`config.mk`:
```
export PLATFORM = ihp-sg13g2
export DESIGN_NAME = speicher_zugriff
export DESIGN_NICKNAME = d
export VERILOG_FILES = /design/src/rtl/speicher_pkg.sv /design/src/rtl/adress_dekoder.sv /design/src/rtl/speicher_zugriff.sv
export SDC_FILE = /design/constraint.sdc
export NUM_CORES = 1
export LEC_CHECK = 0
export BUFFER_PORTS_ARGS = -buffer_cell sg13g2_buf_2
export CORE_MARGIN = 20
export CORE_UTILIZATION = 54
export CTS_BUF_LIST = sg13g2_buf_4 sg13g2_buf_8
export CTS_CLUSTER_DIAMETER = 120
export DETAILED_ROUTE_END_ITERATION = 7
export PLACE_DENSITY = 0.89
export SKIP_CTS_REPAIR_TIMING = 1
export SYNTH_ARGS = -nofsm -noshare
export SYNTH_HDL_FRONTEND = slang
export SYNTH_SLANG_ARGS = --single-unit
```
`constraint.sdc`:
```
create_clock -name Clock -period 3 [get_ports Clock]
set_input_delay 0 -clock Clock [delete_from_list [all_inputs] [get_ports Clock]]
set_output_delay 0 -clock Clock [all_outputs]
set_load 0.01 [all_outputs]
```
`src/rtl/speicher_pkg.sv`:
```
// speicher_pkg: shared FSM state type and address constants for speicher_zugriff.
package speicher_pkg;
    localparam int ADR_W  = 32;
    localparam int IO_BIT = 31;
    typedef enum logic [1:0] {LEERLAUF, ZUGRIFF, WARTEN, FERTIG} zustand_t;
endpackage

```
`src/rtl/adress_dekoder.sv`:
```
// adress_dekoder: splits a core address into IO region and out-of-range RAM flags.
// The range check is built only with ADRESS_PRUEFUNG_EN defined; otherwise high bits wrap onto RAM.
module adress_dekoder
    import speicher_pkg::*;
#(
    parameter int A = 8
) (
    input  logic [ADR_W-1:0] adresse,
    output logic             io,
    output logic             ausser_bereich
);
    logic [IO_BIT-1:0] oben;
    assign io   = adresse[IO_BIT];
    assign oben = adresse[IO_BIT-1:0] >> A;
`ifdef ADRESS_PRUEFUNG_EN
    assign ausser_bereich = !io && |oben;
`else
    assign ausser_bereich = 1'b0 & |oben;
`endif
endmodule

```
`src/rtl/speicher_zugriff.sv`:
```
// speicher_zugriff: core-to-RAM access FSM with one memory-mapped output register.
// Optional address range checking is enabled by defining ADRESS_PRUEFUNG_EN.
module speicher_zugriff
    import speicher_pkg::*;
#(
    parameter int WORDSIZE = 32,
    parameter int WORDS    = 256
) (
    input  logic                      Clock,
    input  logic                      Reset,
    input  logic                      Start,
    input  logic                      Schreiben,
    input  logic [ADR_W-1:0]          AdresseRein,
    input  logic [WORDSIZE-1:0]       DatenRein,
    output logic                      Bereit,
    output logic                      Fertig,
    output logic [WORDSIZE-1:0]       DatenRaus,
    output logic                      Fehler,
    output logic                      RamSchreibenAn,
    output logic [$clog2(WORDS)-1:0]  RamAdresse,
    output logic [WORDSIZE-1:0]       RamDatenRein,
    input  logic [WORDSIZE-1:0]       RamDatenRaus,
    output logic [WORDSIZE-1:0]       Ausgabe
);
    localparam int A = $clog2(WORDS);
    zustand_t          zustand;
    logic              schreiben_q;
    logic [A-1:0]      adresse_q;
    logic [WORDSIZE-1:0] daten_q;
    logic              io, ausser_bereich;

    adress_dekoder #(.A(A)) u_dekoder (
        .adresse        (AdresseRein),
        .io             (io),
        .ausser_bereich (ausser_bereich)
    );

    assign Bereit       = (zustand == LEERLAUF);
    assign RamAdresse   = adresse_q;
    assign RamDatenRein = daten_q;

    always_ff @(posedge Clock or posedge Reset) begin
        if (Reset) begin
            zustand        <= LEERLAUF;
            schreiben_q    <= 1'b0;
            adresse_q      <= '0;
            daten_q        <= '0;
            Fertig         <= 1'b0;
            Fehler         <= 1'b0;
            RamSchreibenAn <= 1'b0;
            DatenRaus      <= '0;
            Ausgabe        <= '0;
        end else begin
            Fertig         <= 1'b0;
            Fehler         <= 1'b0;
            RamSchreibenAn <= 1'b0;
            case (zustand)
                LEERLAUF: if (Start) begin
                    schreiben_q <= Schreiben;
                    adresse_q   <= AdresseRein[A-1:0];
                    daten_q     <= DatenRein;
                    if (io) begin
                        zustand <= FERTIG;
                        Fertig  <= 1'b1;
                        if (Schreiben) Ausgabe <= DatenRein;
                        else DatenRaus <= Ausgabe;
                    end else if (ausser_bereich) begin
                        // rejected RAM request: no RAM cycle, a load returns zero
                        zustand <= FERTIG;
                        Fertig  <= 1'b1;
                        Fehler  <= 1'b1;
                        if (!Schreiben) DatenRaus <= '0;
                    end else begin
                        zustand        <= ZUGRIFF;
                        RamSchreibenAn <= Schreiben;
                    end
                end
                ZUGRIFF: begin
                    zustand <= schreiben_q ? FERTIG : WARTEN;
                    Fertig  <= schreiben_q;
                end
                WARTEN: begin
                    zustand   <= FERTIG;
                    Fertig    <= 1'b1;
                    DatenRaus <= RamDatenRaus;
                end
                default: zustand <= LEERLAUF;
            endcase
        end
    end
endmodule

```
* Yosys cells after proc, flatten, opt, wreduce, memory -nomap -nowiden
Cells that the tools add are included. W data, S select, Z words.
Word-level totals: word-level logic and storage cells 32, bits of input ports 100, register bits after elaboration 109, output and inout port bits 108
Operators by class: reductions and logical operators 5, mux-type cells 14, equality and inequality tests 5
Operators by type and width (count):
- $mux W32 | 3
- $pmux W32 S2 | 1
- $reduce_and A4 Y1 | 2
- $mux W1 | 6
- $ne A2 B2 Y1 const B | 3
- $pmux W2 S3 | 1
- $mux W2 | 2
- $pmux W1 S3 | 1
- $eq A2 B1 Y1 const B | 1
- $eq A2 B2 Y1 const B | 1
- $logic_not A2 Y1 | 1
- $reduce_and A2 Y1 | 1
- $reduce_bool A2 Y1 | 1

* Logic depth before layout (Yosys ltp)
Gate-level depths: netlist of run 1.
depth after elaboration 4, depth in mapped cells 6, mapped depth without buffers 3

* Hierarchy
Synthesis of run 1 repeated with hierarchy kept, for this count alone.
Unflattened totals: cell total of the unflattened synthesis 358, area total of the unflattened synthesis 8602.0 sq um
Modules (own cells, without submodules):
- speicher_zugriff | area an instance 8580.2 sq um, cells each 355, times used 1, sequential area each 5388.8 sq um
- adress_dekoder | area an instance 21.8 sq um, cells each 3, times used 1, sequential area each 0.0 sq um

* Least setup slack after synthesis of run 1
OpenSTA, ideal clock, no wires.
path kind register to register, from register zustand[0], to register Ausgabe[0], library setup time 0.122 ns, data required time 2.878 ns, setup slack 2.052 ns, cell stages (with the launch flop) 7, clock period less this slack 0.948 ns, path buffers 3, data arrival time 0.826 ns, cell sequence dfrbpq_1 > buf_8 > nor2_2 > and3_1 > buf_8 > buf_16 > mux2_1
On the way: word-level cells in the longest chain between the ends 2
RTL lines:
- from (decl) | RTL line speicher_zugriff.sv:26 | zustand_t zustand;
- from (signal assigned) | RTL line speicher_zugriff.sv:79 | zustand <= schreiben_q ? FERTIG : WARTEN;
- $logic_not A2 Y1
- named net Bereit | RTL line speicher_zugriff.sv:15 | output logic Bereit,
- $reduce_and A4 Y1 (no line)
- to (signal assigned) | RTL line speicher_zugriff.sv:65 | if (Schreiben) Ausgabe <= DatenRein;
- to (decl) | RTL line speicher_zugriff.sv:23 | output logic [WORDSIZE-1:0] Ausgabe
The timed path passes the listed nets, and every way through them passes these cells. A chain may end at the register's enable or synchronous reset.

* Final worst setup path of run 1
from register zustand[0], to register Ausgabe[27]
On the way: word-level cells in the longest chain between the ends 2
RTL lines:
- $logic_not A2 Y1 | RTL line speicher_zugriff.sv:57 | case (zustand)
- $reduce_and A4 Y1 (no line)
No other way between the ends.

==> metrics.txt, run 1 <==
# TYPE chip_impl_metric gauge
chip_impl_metric{name="tapcell.inserted",unit=""} 0
chip_impl_metric{name="grt_start_max_net_pins",unit=""} 17
chip_impl_metric{name="yosys_register_bits",unit=""} 109
chip_impl_metric{name="synth-seq-area-share",unit="%"} 63.56
chip_impl_metric{name="layout.nets",unit=""} 677
chip_impl_info{name="cts_tree",value="built"} 1
chip_impl_metric{name="via_per_inst",unit=""} 5.907
chip_impl_metric{name="postPlaceCellArea",unit="mm²"} 0.009919
chip_impl_metric{name="antenna_found_initial",unit=""} 0
chip_impl_info{name="cp_cell_sequence",value="nor2_2 > and3_1 > buf_1 > buf_1 > mux2_1"} 1
chip_impl_info{name="yosys.cell_count.top_type",value="sg13g2_mux2_1"} 1
chip_impl_metric{name="die_height",unit="µm"} 164.7
chip_impl_metric{name="clock-sinks",unit=""} 109
chip_impl_info{name="worst_setup_path_end_kind",value="register"} 1
chip_impl_metric{name="tmin_final",unit="ns"} 1.530
chip_impl_metric{name="timing.max_slew.rel_slack",unit="%"} 88.75
chip_impl_info{name="synth_top_cells_by_count",value="sg13g2_mux2_1, sg13g2_dfrbpq_1, sg13g2_buf_8"} 1
chip_impl_metric{name="report.final.slew_viol_count",unit=""} 0
chip_impl_metric{name="report.final.setup_viol",unit=""} 0
chip_impl_metric{name="power.static_leakage",unit="µW"} 0.3407
chip_impl_metric{name="cts-root-to-sink-buffers",unit=""} 2
chip_impl_info{name="cp_slowest_cell",value="sg13g2_buf_1"} 1
chip_impl_metric{name="clock_latency",unit="ns"} 0.33
chip_impl_metric{name="power.density_cell_area",unit="mW/mm²"} 514.6
chip_impl_metric{name="grt_use_total",unit="%"} 8.639
chip_impl_metric{name="placementRows",unit=""} 32
chip_impl_metric{name="detailedRoute.firstPassIterationCount",unit=""} 4
chip_impl_metric{name="worstMarginPinSlew",unit="ns"} 0.2820
chip_impl_info{name="setup_repair_after_global_routing_missed_its_margin",value="false"} 1
chip_impl_metric{name="ioPinCount",unit=""} 208
chip_impl_metric{name="initial_core_util",unit="%"} 55.86
chip_impl_metric{name="port-buffer-count",unit=""} 183
chip_impl_info{name="cpMostUsedCell",value="sg13g2_buf_1"} 1
chip_impl_metric{name="synth_cells",unit=""} 281
chip_impl_metric{name="hold_viol_final",unit=""} 0
chip_impl_info{name="yosys-top-cells-area",value="sg13g2_dfrbpq_1, sg13g2_mux2_1, sg13g2_buf_8"} 1
chip_impl_metric{name="ir_drop",unit="mV"} 5.735
chip_impl_metric{name="mappedNetlistNets",unit=""} 381
chip_impl_info{name="cpLargestDelayFamily",value="buffers and inverters"} 1
chip_impl_metric{name="totalNegativeSetupSlack",unit="ns"} 0
chip_impl_metric{name="critical_path_data_required_time",unit="ns"} 3.21
chip_impl_metric{name="htreeDepth",unit=""} 4
chip_impl_info{name="worstSetupStartpointType",value="register"} 1
chip_impl_metric{name="gr-total-overflow",unit=""} 0
chip_impl_metric{name="yosysWarningCount",unit=""} 1
chip_impl_metric{name="post-place-ws",unit="ns"} 1.492
chip_impl_metric{name="final_core_utilization",unit="%"} 76.93
chip_impl_info{name="ys.flop_type",value="sg13g2_dfrbpq_1"} 1
chip_impl_metric{name="first_pass_grt_wire_length",unit="µm"} 25240
chip_impl_info{name="failing_checks",value="max-fanout violations"} 1
chip_impl_metric{name="final.hold.worst_slack",unit="ns"} 0.04873
chip_impl_metric{name="cp.arrival",unit="ns"} 1.74
chip_impl_metric{name="post_synth.cell_area_avg",unit="µm²"} 29.90
chip_impl_metric{name="insertedDiodeCount",unit=""} 0
chip_impl_info{name="outcome",value="finished with violations"} 1
chip_impl_metric{name="crit_buf_inv",unit=""} 2
chip_impl_metric{name="drt-initial-drc-count",unit=""} 198
chip_impl_info{name="post-synth-top-area-cell",value="sg13g2_dfrbpq_1"} 1
chip_impl_metric{name="timing.final.crit_share",unit="%"} 51.00
chip_impl_metric{name="fmaxAchievable",unit="MHz"} 653.6
chip_impl_info{name="cts.root.buffer_cell",value="sg13g2_buf_4"} 1
chip_impl_info{name="critical_path_class",value="register to register"} 1
chip_impl_metric{name="setup_slack_of_the_critical_path_after_layout",unit="ns"} 1.470
chip_impl_metric{name="avgRoutedWirePerCell",unit="µm"} 34.26
chip_impl_metric{name="crit_path_max_fanout",unit=""} 8
chip_impl_metric{name="fanout_violations",unit=""} 1
chip_impl_metric{name="place_hpwl",unit="µm"} 14200
chip_impl_metric{name="final_area",unit="mm²"} 0.01157
chip_impl_metric{name="drt_drc_violations_left",unit=""} 0
chip_impl_metric{name="final_layout_size_suffix_gt1_share",unit="%"} 35.81
chip_impl_metric{name="floorplan.die.width",unit="µm"} 164.7
chip_impl_metric{name="cap_viol_max_count",unit=""} 0
chip_impl_metric{name="layout-area-overhead-vs-synth",unit="%"} 37.71
chip_impl_metric{name="final_antenna_net_count",unit=""} 0
chip_impl_metric{name="numCtsBuffers",unit=""} 17
chip_impl_metric{name="gp_congestion",unit=""} 0.5576
chip_impl_metric{name="floorplan.die_area",unit="mm²"} 0.02713
chip_impl_metric{name="clock_skew",unit="ns"} 0.004531
chip_impl_info{name="timing.hold.worst.class",value="primary input to async pin"} 1
chip_impl_metric{name="synth_top_area_share",unit="%"} 63.56
chip_impl_metric{name="path_clk_slew",unit="ns"} 0.04
chip_impl_metric{name="route.vias.total",unit=""} 3414
chip_impl_metric{name="crit_path_max_cell_delay",unit="ns"} 0.30
chip_impl_metric{name="number_of_global_route_vias_before_repair",unit=""} 3294
chip_impl_metric{name="netlist_area",unit="mm²"} 0.008401
chip_impl_metric{name="synth_cell_types",unit=""} 23
chip_impl_metric{name="total_core_area",unit="mm²"} 0.01504
chip_impl_metric{name="routed_wirelength",unit="µm"} 19810
==> power by group <==
part	switching [µW]	internal [µW]	total, µW
registers	296	2970	3270
clock network	331	405	736
logic	786	1160	1950
==> routing by layer <==
metal   GRT usage, %  vias up  wire length, µm
Metal2         22.87     1656            11840
Metal3         12.70       72             7432
Metal1             -     1686                -
Metal4        0.1869        0              531
Metal5             0        -                0
==> final cells by class <==
| cell class | count | area [µm²] |
|---|---|---|
| clock buffer | 17 | 391.9 |
| clock inverter | 3 | 16.33 |
| fill | 510 | 3469 |
| inverter | 2 | 10.89 |
| multi-input combinational | 153 | 2654 |
| sequential | 109 | 5340 |
| tie | 1 | 7.258 |
| timing repair buffer | 293 | 3148 |
==> per-stage QoR <==
| step | power, µW | instances |
|---|---|---|
| after floorplan | 4421 | 281 |
| after detailed placement | 5153 | 482 |
| after global routing | 6210 | 578 |
| final | 5953 | 578 |
| after global placement | 5076 | 482 |
| after CTS | 5893 | 502 |
==> worst reg2reg max path: stages, from the launching register on <==
cell and delay [ns]:
sg13g2_dfrbpq_1 0.25, sg13g2_nor2_2 0.12, sg13g2_and3_1 0.27, sg13g2_buf_1 0.24, sg13g2_buf_1 0.30, sg13g2_mux2_1 0.23
==> state kept, by name, summed over array words and instances, names as in the netlist <==
name            count
Ausgabe            32
DatenRaus          32
RamDatenRein       32
RamAdresse          8
zustand             2
Fertig              1
RamSchreibenAn      1
schreiben_q         1
==> final timing paths <==
check,startpoint,endpoint,slack (ns),cells after the start
min in group Clock,AdresseRein[4],RamAdresse[4]$_DFFE_PP0P_,0.22,3
worst min-delay path,Reset,DatenRaus[5]$_DFFE_PP0P_,0.05,2
worst min register to register,DatenRaus[0]$_DFFE_PP0P_,DatenRaus[0]$_DFFE_PP0P_,0.32,1
max in group asynchronous,Reset,RamDatenRein[20]$_DFFE_PP0P_,1.98,6
worst max-delay path,zustand[0]$_DFFE_PP0P_,Ausgabe[27]$_DFFE_PP0P_,1.47,5
worst max register to register,zustand[0]$_DFFE_PP0P_,Ausgabe[27]$_DFFE_PP0P_,1.47,5
==> cell families after synthesis <==
group | synth area share, %
other | 0.08639
multiplexers | 29.63
flip-flops | 63.56
AND/OR/NAND/NOR | 1.469
buffers and inverters | 4.752
AO/OA/AOI/OAI | 0.4968
==> cells in the final DEF, fill, tap and decap left out, types with 2 or more instances in the layout <==
cell type             count
sg13g2_buf_1             34
sg13g2_buf_2            183
sg13g2_buf_8             16
sg13g2_dfrbpq_1         109
sg13g2_dlygate4sd3_1     76
sg13g2_inv_1              5
sg13g2_mux2_1           135
sg13g2_mux2_2             2
sg13g2_nor2_1             3
sg13g2_o21ai_1            2
(Power assumes the default switching activity.)
==> run 2: changes to the inputs <==
Settings changed: CORE_UTILIZATION 54 to 45, PLACE_DENSITY 0.89 to 0.79.
Clock period 3 ns to 1.4 ns, I/O delays scaled along.
==> run 2 against run 1 <==
Against the previous run: sequential power is 110% higher; the flow still finishes with violations (max-fanout violations); clock power is 110% higher; maximum frequency is 16% higher; largest power group unchanged; routed wire length is 1.1% lower; flip-flop and latch count stayed put; highest routed layer unchanged; global-route usage is 0.94 points lower; sequential share of layout area is 0.56 points lower; hold slack better by 0.17 ns; total power is 110% higher; design area is 1.2% higher; worst setup slack worse by 1.4 ns; utilization is 12 points lower; largest cell class unchanged.
==> metrics.txt, run 2 (same netlist as run 1, synthesis figures left out) <==
# TYPE chip_impl_metric gauge
chip_impl_info{name="outcome",value="finished with violations"} 1
chip_impl_info{name="failing_checks",value="max-fanout violations"} 1
chip_impl_metric{name="crit_path_max_fanout",unit=""} 8
chip_impl_metric{name="final_antenna_net_count",unit=""} 0
chip_impl_metric{name="grt_use_total",unit="%"} 7.703
chip_impl_info{name="cpLargestDelayFamily",value="buffers and inverters"} 1
chip_impl_metric{name="totalNegativeSetupSlack",unit="ns"} 0
chip_impl_metric{name="numCtsBuffers",unit=""} 17
chip_impl_metric{name="critical_path_data_required_time",unit="ns"} 1.62
chip_impl_metric{name="report.final.slew_viol_count",unit=""} 0
chip_impl_metric{name="final_layout_size_suffix_gt1_share",unit="%"} 37.59
chip_impl_info{name="timing.hold.worst.class",value="primary input to register"} 1
chip_impl_metric{name="report.final.setup_viol",unit=""} 0
chip_impl_metric{name="port-buffer-count",unit=""} 183
chip_impl_metric{name="timing.final.crit_share",unit="%"} 94.41
chip_impl_metric{name="htreeDepth",unit=""} 4
chip_impl_metric{name="route.vias.total",unit=""} 3249
chip_impl_metric{name="fmaxAchievable",unit="MHz"} 756.6
chip_impl_metric{name="clock-sinks",unit=""} 109
chip_impl_info{name="most_common_library_cell_in_the_layout_ignoring_fill_and_taps",value="sg13g2_buf_2"} 1
chip_impl_info{name="cp_slowest_cell",value="sg13g2_dlygate4sd3_1"} 1
chip_impl_info{name="final_cell_mix",value="sg13g2_buf_2, sg13g2_mux2_1, sg13g2_dfrbpq_1, sg13g2_dlygate4sd3_1, sg13g2_buf_1"} 1
chip_impl_metric{name="via_per_inst",unit=""} 5.526
chip_impl_metric{name="ioPinCount",unit=""} 208
chip_impl_info{name="cts_tree",value="built"} 1
chip_impl_metric{name="number_of_global_route_vias_before_repair",unit=""} 3266
chip_impl_metric{name="placed_cells",unit=""} 491
chip_impl_metric{name="fillers",unit=""} 788
chip_impl_metric{name="fanout_violations",unit=""} 1
chip_impl_metric{name="avgRoutedWirePerCell",unit="µm"} 33.32
chip_impl_metric{name="timing.max_slew.rel_slack",unit="%"} 89.72
chip_impl_info{name="worst_setup_path_end_kind",value="register"} 1
chip_impl_metric{name="ir_drop",unit="mV"} 11.68
chip_impl_metric{name="cap_viol_max_count",unit=""} 0
chip_impl_metric{name="final_cells",unit=""} 588
chip_impl_metric{name="final_core_utilization",unit="%"} 64.93
chip_impl_metric{name="clock_latency",unit="ns"} 0.34
chip_impl_metric{name="final.hold.worst_slack",unit="ns"} 0.2222
chip_impl_metric{name="insertedDiodeCount",unit=""} 0
chip_impl_metric{name="place_hpwl",unit="µm"} 14620
chip_impl_metric{name="post-place-ws",unit="ns"} 0.2237
chip_impl_metric{name="gr-total-overflow",unit=""} 0
chip_impl_metric{name="path_clk_slew",unit="ns"} 0.04
chip_impl_metric{name="setup_slack_of_the_critical_path_after_layout",unit="ns"} 0.07830
chip_impl_metric{name="gp_congestion",unit=""} 0.5731
chip_impl_info{name="cts.root.buffer_cell",value="sg13g2_buf_4"} 1
chip_impl_metric{name="cts-root-to-sink-buffers",unit=""} 2
chip_impl_metric{name="crit_buf_inv",unit=""} 2
chip_impl_metric{name="clock_skew",unit="ns"} 0.003600
chip_impl_metric{name="tapcell.inserted",unit=""} 0
chip_impl_metric{name="die_height",unit="µm"} 176.6
chip_impl_metric{name="initial_core_util",unit="%"} 46.58
chip_impl_metric{name="floorplan.die.width",unit="µm"} 176.6
chip_impl_metric{name="power.density_cell_area",unit="mW/mm²"} 1090
chip_impl_metric{name="grt_start_max_net_pins",unit=""} 17
chip_impl_metric{name="tmin_final",unit="ns"} 1.322
chip_impl_metric{name="detailedRoute.firstPassIterationCount",unit=""} 4
chip_impl_metric{name="drt_drc_violations_left",unit=""} 0
chip_impl_info{name="critical_path_class",value="register to register"} 1
chip_impl_metric{name="routed_wirelength",unit="µm"} 19590
chip_impl_metric{name="worstMarginPinSlew",unit="ns"} 0.2578
chip_impl_metric{name="hold_viol_final",unit=""} 0
chip_impl_metric{name="antenna_found_initial",unit=""} 0
chip_impl_metric{name="layout-area-overhead-vs-synth",unit="%"} 39.39
chip_impl_metric{name="crit_path_max_cell_delay",unit="ns"} 0.39
chip_impl_info{name="cp_cell_sequence",value="nor2_2 > nand2_2 > buf_1 > nor3_1 > dlygate4sd3_1"} 1
chip_impl_metric{name="total_core_area",unit="mm²"} 0.01804
chip_impl_metric{name="drt-initial-drc-count",unit=""} 135
chip_impl_metric{name="first_pass_grt_wire_length",unit="µm"} 25700
chip_impl_metric{name="power.static_leakage",unit="µW"} 0.5115
chip_impl_info{name="setup_repair_after_global_routing_missed_its_margin",value="false"} 1
chip_impl_metric{name="placementRows",unit=""} 35
chip_impl_metric{name="layout.nets",unit=""} 687
chip_impl_metric{name="floorplan.die_area",unit="mm²"} 0.03120
chip_impl_metric{name="cp.arrival",unit="ns"} 1.54
chip_impl_info{name="worstSetupStartpointType",value="register"} 1
## run 2: changes by cell type in the layout (fill, tap and decap cells not counted), sizes merged
| cell | delta |
|---|---|
| buf | +9 |
| dlygate4sd3 | +1 |
## run 2: path summary, 6_finish.rpt
check                      slack [ns]  depth (start not counted)                   endpoint                 startpoint
min reg2reg                      0.32                          1  DatenRaus[20]$_DFFE_PP0P_  DatenRaus[20]$_DFFE_PP0P_
max in group asynchronous        0.60                          5   DatenRaus[2]$_DFFE_PP0P_                      Reset
max                              0.08                          5   RamSchreibenAn$_DFF_PP0_     zustand[0]$_DFFE_PP0P_
max reg2reg                      0.08                          5   RamSchreibenAn$_DFF_PP0_     zustand[0]$_DFFE_PP0P_
min                              0.22                          3  RamAdresse[3]$_DFFE_PP0P_             AdresseRein[3]
min in group asynchronous        0.37                          4  DatenRaus[25]$_DFFE_PP0P_                      Reset
## run 2: where the power goes
| part | switching, µW | internal, µW | total (µW) |
|---|---|---|---|
| clock network | 708 | 869 | 1580 |
| registers | 611 | 6370 | 6980 |
| logic | 1660 | 2550 | 4210 |
## run 2: tightest hold or removal path: stages
cell and delay, ns:
sg13g2_dlygate4sd3_1 0.35, sg13g2_buf_2 0.07, sg13g2_mux2_1 0.08
## run 2: final cells by class
| class | count | area, µm² | area share (%) |
|---|---|---|---|
| clock buffer | 17 | 391.9 | 3.347 |
| clock inverter | 3 | 16.33 | 0.1394 |
| inverter | 2 | 12.70 | 0.1085 |
| multi-input combinational | 153 | 2654 | 22.67 |
| sequential | 109 | 5340 | 45.60 |
| tie | 1 | 7.258 | 0.06198 |
| timing repair buffer | 303 | 3288 | 28.08 |
## run 2: metrics by stage
stage	total power [µW]	cell area (µm²)
floorplan	9455	8402
CTS	12720	10450
global route	13360	11710
finish	12770	11710
detailed placement	11120	10040
global placement	10990	10040
## run 2: per-layer routing
metal   share of wire (%)  wire length (µm)  global-route usage (%)  vias to the layer above
Metal1                  -                 -                       -                     1702
Metal5                  0                 0                       0                        -
Metal4               0.70               137                       0                        0
Metal3                 40              7904                   11.48                       20
Metal2                 59             11550                   20.42                     1527
==> run 3: changes to the inputs <==
Settings changed: CORE_UTILIZATION 45 to 50, PLACE_DENSITY 0.79 to 0.81.
Clock period 1.4 ns to 1.5 ns, I/O delays scaled along.
==> run 3 against run 2 <==
Against the previous run: via count up 0.71%; the flow still finishes with violations (max-fanout violations); sequential share of layout area up 0.33 points; sequential power down 6.6%.
==> metrics.txt, run 3 (same netlist as run 1, synthesis figures left out) <==
# TYPE chip_impl_metric gauge
chip_impl_info{name="outcome",value="finished with violations"} 1
chip_impl_info{name="failing_checks",value="max-fanout violations"} 1
chip_impl_metric{name="power.static_leakage",unit="µW"} 0.3937
chip_impl_metric{name="floorplan.die.width",unit="µm"} 169.6
chip_impl_metric{name="report.final.slew_viol_count",unit=""} 0
chip_impl_metric{name="number_of_global_route_vias_before_repair",unit=""} 3334
chip_impl_metric{name="htreeDepth",unit=""} 4
chip_impl_metric{name="cap_viol_max_count",unit=""} 0
chip_impl_metric{name="initial_core_util",unit="%"} 52.16
chip_impl_metric{name="total_core_area",unit="mm²"} 0.01611
chip_impl_metric{name="clock_skew",unit="ns"} 0.004188
chip_impl_metric{name="final_layout_size_suffix_gt1_share",unit="%"} 36.82
chip_impl_metric{name="setup_slack_of_the_critical_path_after_layout",unit="ns"} 0.2772
chip_impl_metric{name="worstMarginPinSlew",unit="ns"} 0.2657
chip_impl_metric{name="drt-metal2-wl",unit="µm"} 11840
chip_impl_metric{name="crit_path_max_fanout",unit=""} 8
chip_impl_metric{name="path_clk_slew",unit="ns"} 0.04
chip_impl_metric{name="grt_start_max_net_pins",unit=""} 17
chip_impl_info{name="worst_setup_path_end_kind",value="register"} 1
chip_impl_metric{name="tmin_final",unit="ns"} 1.223
chip_impl_metric{name="layout.nets",unit=""} 683
chip_impl_metric{name="gp_congestion",unit=""} 0.5797
chip_impl_metric{name="layout-area-overhead-vs-synth",unit="%"} 38.40
chip_impl_metric{name="antenna_found_initial",unit=""} 0
chip_impl_metric{name="placementRows",unit=""} 33
chip_impl_info{name="setup_repair_after_global_routing_missed_its_margin",value="false"} 1
chip_impl_metric{name="avgRoutedWirePerCell",unit="µm"} 33.77
chip_impl_info{name="timing.hold.worst.class",value="primary input to async pin"} 1
chip_impl_metric{name="timing.final.crit_share",unit="%"} 81.52
chip_impl_metric{name="final_area",unit="mm²"} 0.01163
chip_impl_metric{name="wl_metal3",unit="µm"} 7489
chip_impl_metric{name="fillers",unit=""} 632
chip_impl_info{name="most_common_library_cell_in_the_layout_ignoring_fill_and_taps",value="sg13g2_buf_2"} 1
chip_impl_metric{name="via_per_inst",unit=""} 5.603
chip_impl_metric{name="first_pass_grt_wire_length",unit="µm"} 26190
chip_impl_metric{name="cp.arrival",unit="ns"} 1.43
chip_impl_metric{name="timing.max_slew.rel_slack",unit="%"} 89.40
chip_impl_metric{name="drt_drc_violations_left",unit=""} 0
chip_impl_metric{name="drt-initial-drc-count",unit=""} 158
chip_impl_metric{name="numCtsBuffers",unit=""} 17
chip_impl_info{name="final_cell_mix",value="sg13g2_buf_2, sg13g2_mux2_1, sg13g2_dfrbpq_1, sg13g2_dlygate4sd3_1, sg13g2_buf_1"} 1
chip_impl_info{name="cts_tree",value="built"} 1
chip_impl_metric{name="route.vias.total",unit=""} 3272
chip_impl_metric{name="report.final.setup_viol",unit=""} 0
chip_impl_metric{name="place_hpwl",unit="µm"} 14570
chip_impl_metric{name="floorplan.die_area",unit="mm²"} 0.02877
chip_impl_info{name="critical_path_class",value="register to register"} 1
chip_impl_metric{name="fmaxAchievable",unit="MHz"} 817.8
chip_impl_metric{name="port-buffer-count",unit=""} 183
chip_impl_metric{name="postPlaceCellArea",unit="mm²"} 0.009977
chip_impl_metric{name="ir_drop",unit="mV"} 21.94
chip_impl_metric{name="post-place-ws",unit="ns"} 0.2695
chip_impl_metric{name="die_height",unit="µm"} 169.6
chip_impl_metric{name="wl_metal4",unit="µm"} 392
chip_impl_metric{name="hold_viol_final",unit=""} 0
chip_impl_metric{name="clock-sinks",unit=""} 109
chip_impl_metric{name="ioPinCount",unit=""} 208
chip_impl_metric{name="cts-root-to-sink-buffers",unit=""} 2
chip_impl_metric{name="tapcell.inserted",unit=""} 0
chip_impl_metric{name="insertedDiodeCount",unit=""} 0
chip_impl_metric{name="gr-total-overflow",unit=""} 0
chip_impl_info{name="cts.root.buffer_cell",value="sg13g2_buf_4"} 1
chip_impl_metric{name="detailedRoute.firstPassIterationCount",unit=""} 4
chip_impl_metric{name="clock_latency",unit="ns"} 0.33
chip_impl_metric{name="totalNegativeSetupSlack",unit="ns"} 0
chip_impl_info{name="worstSetupStartpointType",value="register"} 1
chip_impl_metric{name="grt_use_total",unit="%"} 8.432
chip_impl_metric{name="routed_wirelength",unit="µm"} 19720
chip_impl_metric{name="final_antenna_net_count",unit=""} 0
chip_impl_metric{name="fanout_violations",unit=""} 1
chip_impl_metric{name="power.density_cell_area",unit="mW/mm²"} 1025
chip_impl_metric{name="critical_path_data_required_time",unit="ns"} 1.71
run 3: cell count changes in the layout (fill, tap and decap cells not counted):
| cell | change |
|---|---|
| sg13g2_buf_8 | -2 |
| sg13g2_buf_1 | +3 |
| sg13g2_dlygate4sd3_1 | -1 |
| sg13g2_buf_4 | -1 |
| sg13g2_buf_2 | -3 |
run 3: final timing paths:
check	from	slack (ns)	endpoint	depth (start not counted)
min in group Clock	AdresseRein[4]	0.22	RamAdresse[4]$_DFFE_PP0P_	3
min reg2reg	RamAdresse[0]$_DFFE_PP0P_	0.32	RamAdresse[0]$_DFFE_PP0P_	1
max reg2reg	zustand[0]$_DFFE_PP0P_	0.28	DatenRaus[2]$_DFFE_PP0P_	4
max in group asynchronous	Reset	1.03	RamDatenRein[31]$_DFFE_PP0P_	4
min	Reset	0.07	Ausgabe[20]$_DFFE_PP0P_	3
max	zustand[0]$_DFFE_PP0P_	0.28	DatenRaus[2]$_DFFE_PP0P_	4
run 3: critical path, cell delays in order, from the launching register on:
cell and delay (ns):
sg13g2_dfrbpq_1 0.27, sg13g2_nand2b_2 0.20, sg13g2_buf_1 0.26, sg13g2_mux2_1 0.23, sg13g2_mux2_1 0.13
run 3: area by class of cell:
cell class / count / area, µm² / area share, %
Sequential cell: 109 / 5340 / 45.93
Timing Repair Buffer: 299 / 3204 / 27.56
Multi-Input combinational cell: 153 / 2654 / 22.83
Clock buffer: 17 / 391.9 / 3.371
Clock inverter: 3 / 16.33 / 0.1404
Inverter: 2 / 12.70 / 0.1092
Tie cell: 1 / 7.258 / 0.06242
run 3: stage by stage:
step	util, %	std cells	total power (µW)	hold slack (ns)
floorplan	-	281	8825	0.05872
global placement	61.95	488	10210	0.1321
detailed placement	61.95	488	10340	0.1381
global route	72.19	584	12450	0.07337
CTS	64.48	508	11830	-0.2166
finish	72.19	584	11920	0.07030
run 3: power by group:
| part | switching [µW] | internal, µW |
|---|---|---|
| Sequential | 576 | 5950 |
| Clock | 679 | 810 |
| Combinational | 1570 | 2340 |
| Total | 2820 | 9100 |
run 3: layer usage:
layer   vias up  share of wire, %  global-route usage (%)
Metal1     1692                 -                       -
Metal2     1532                60                   22.97
Metal3       48                38                   12.09
Metal4        0               2.0                       0
Metal5        -                 0                       0
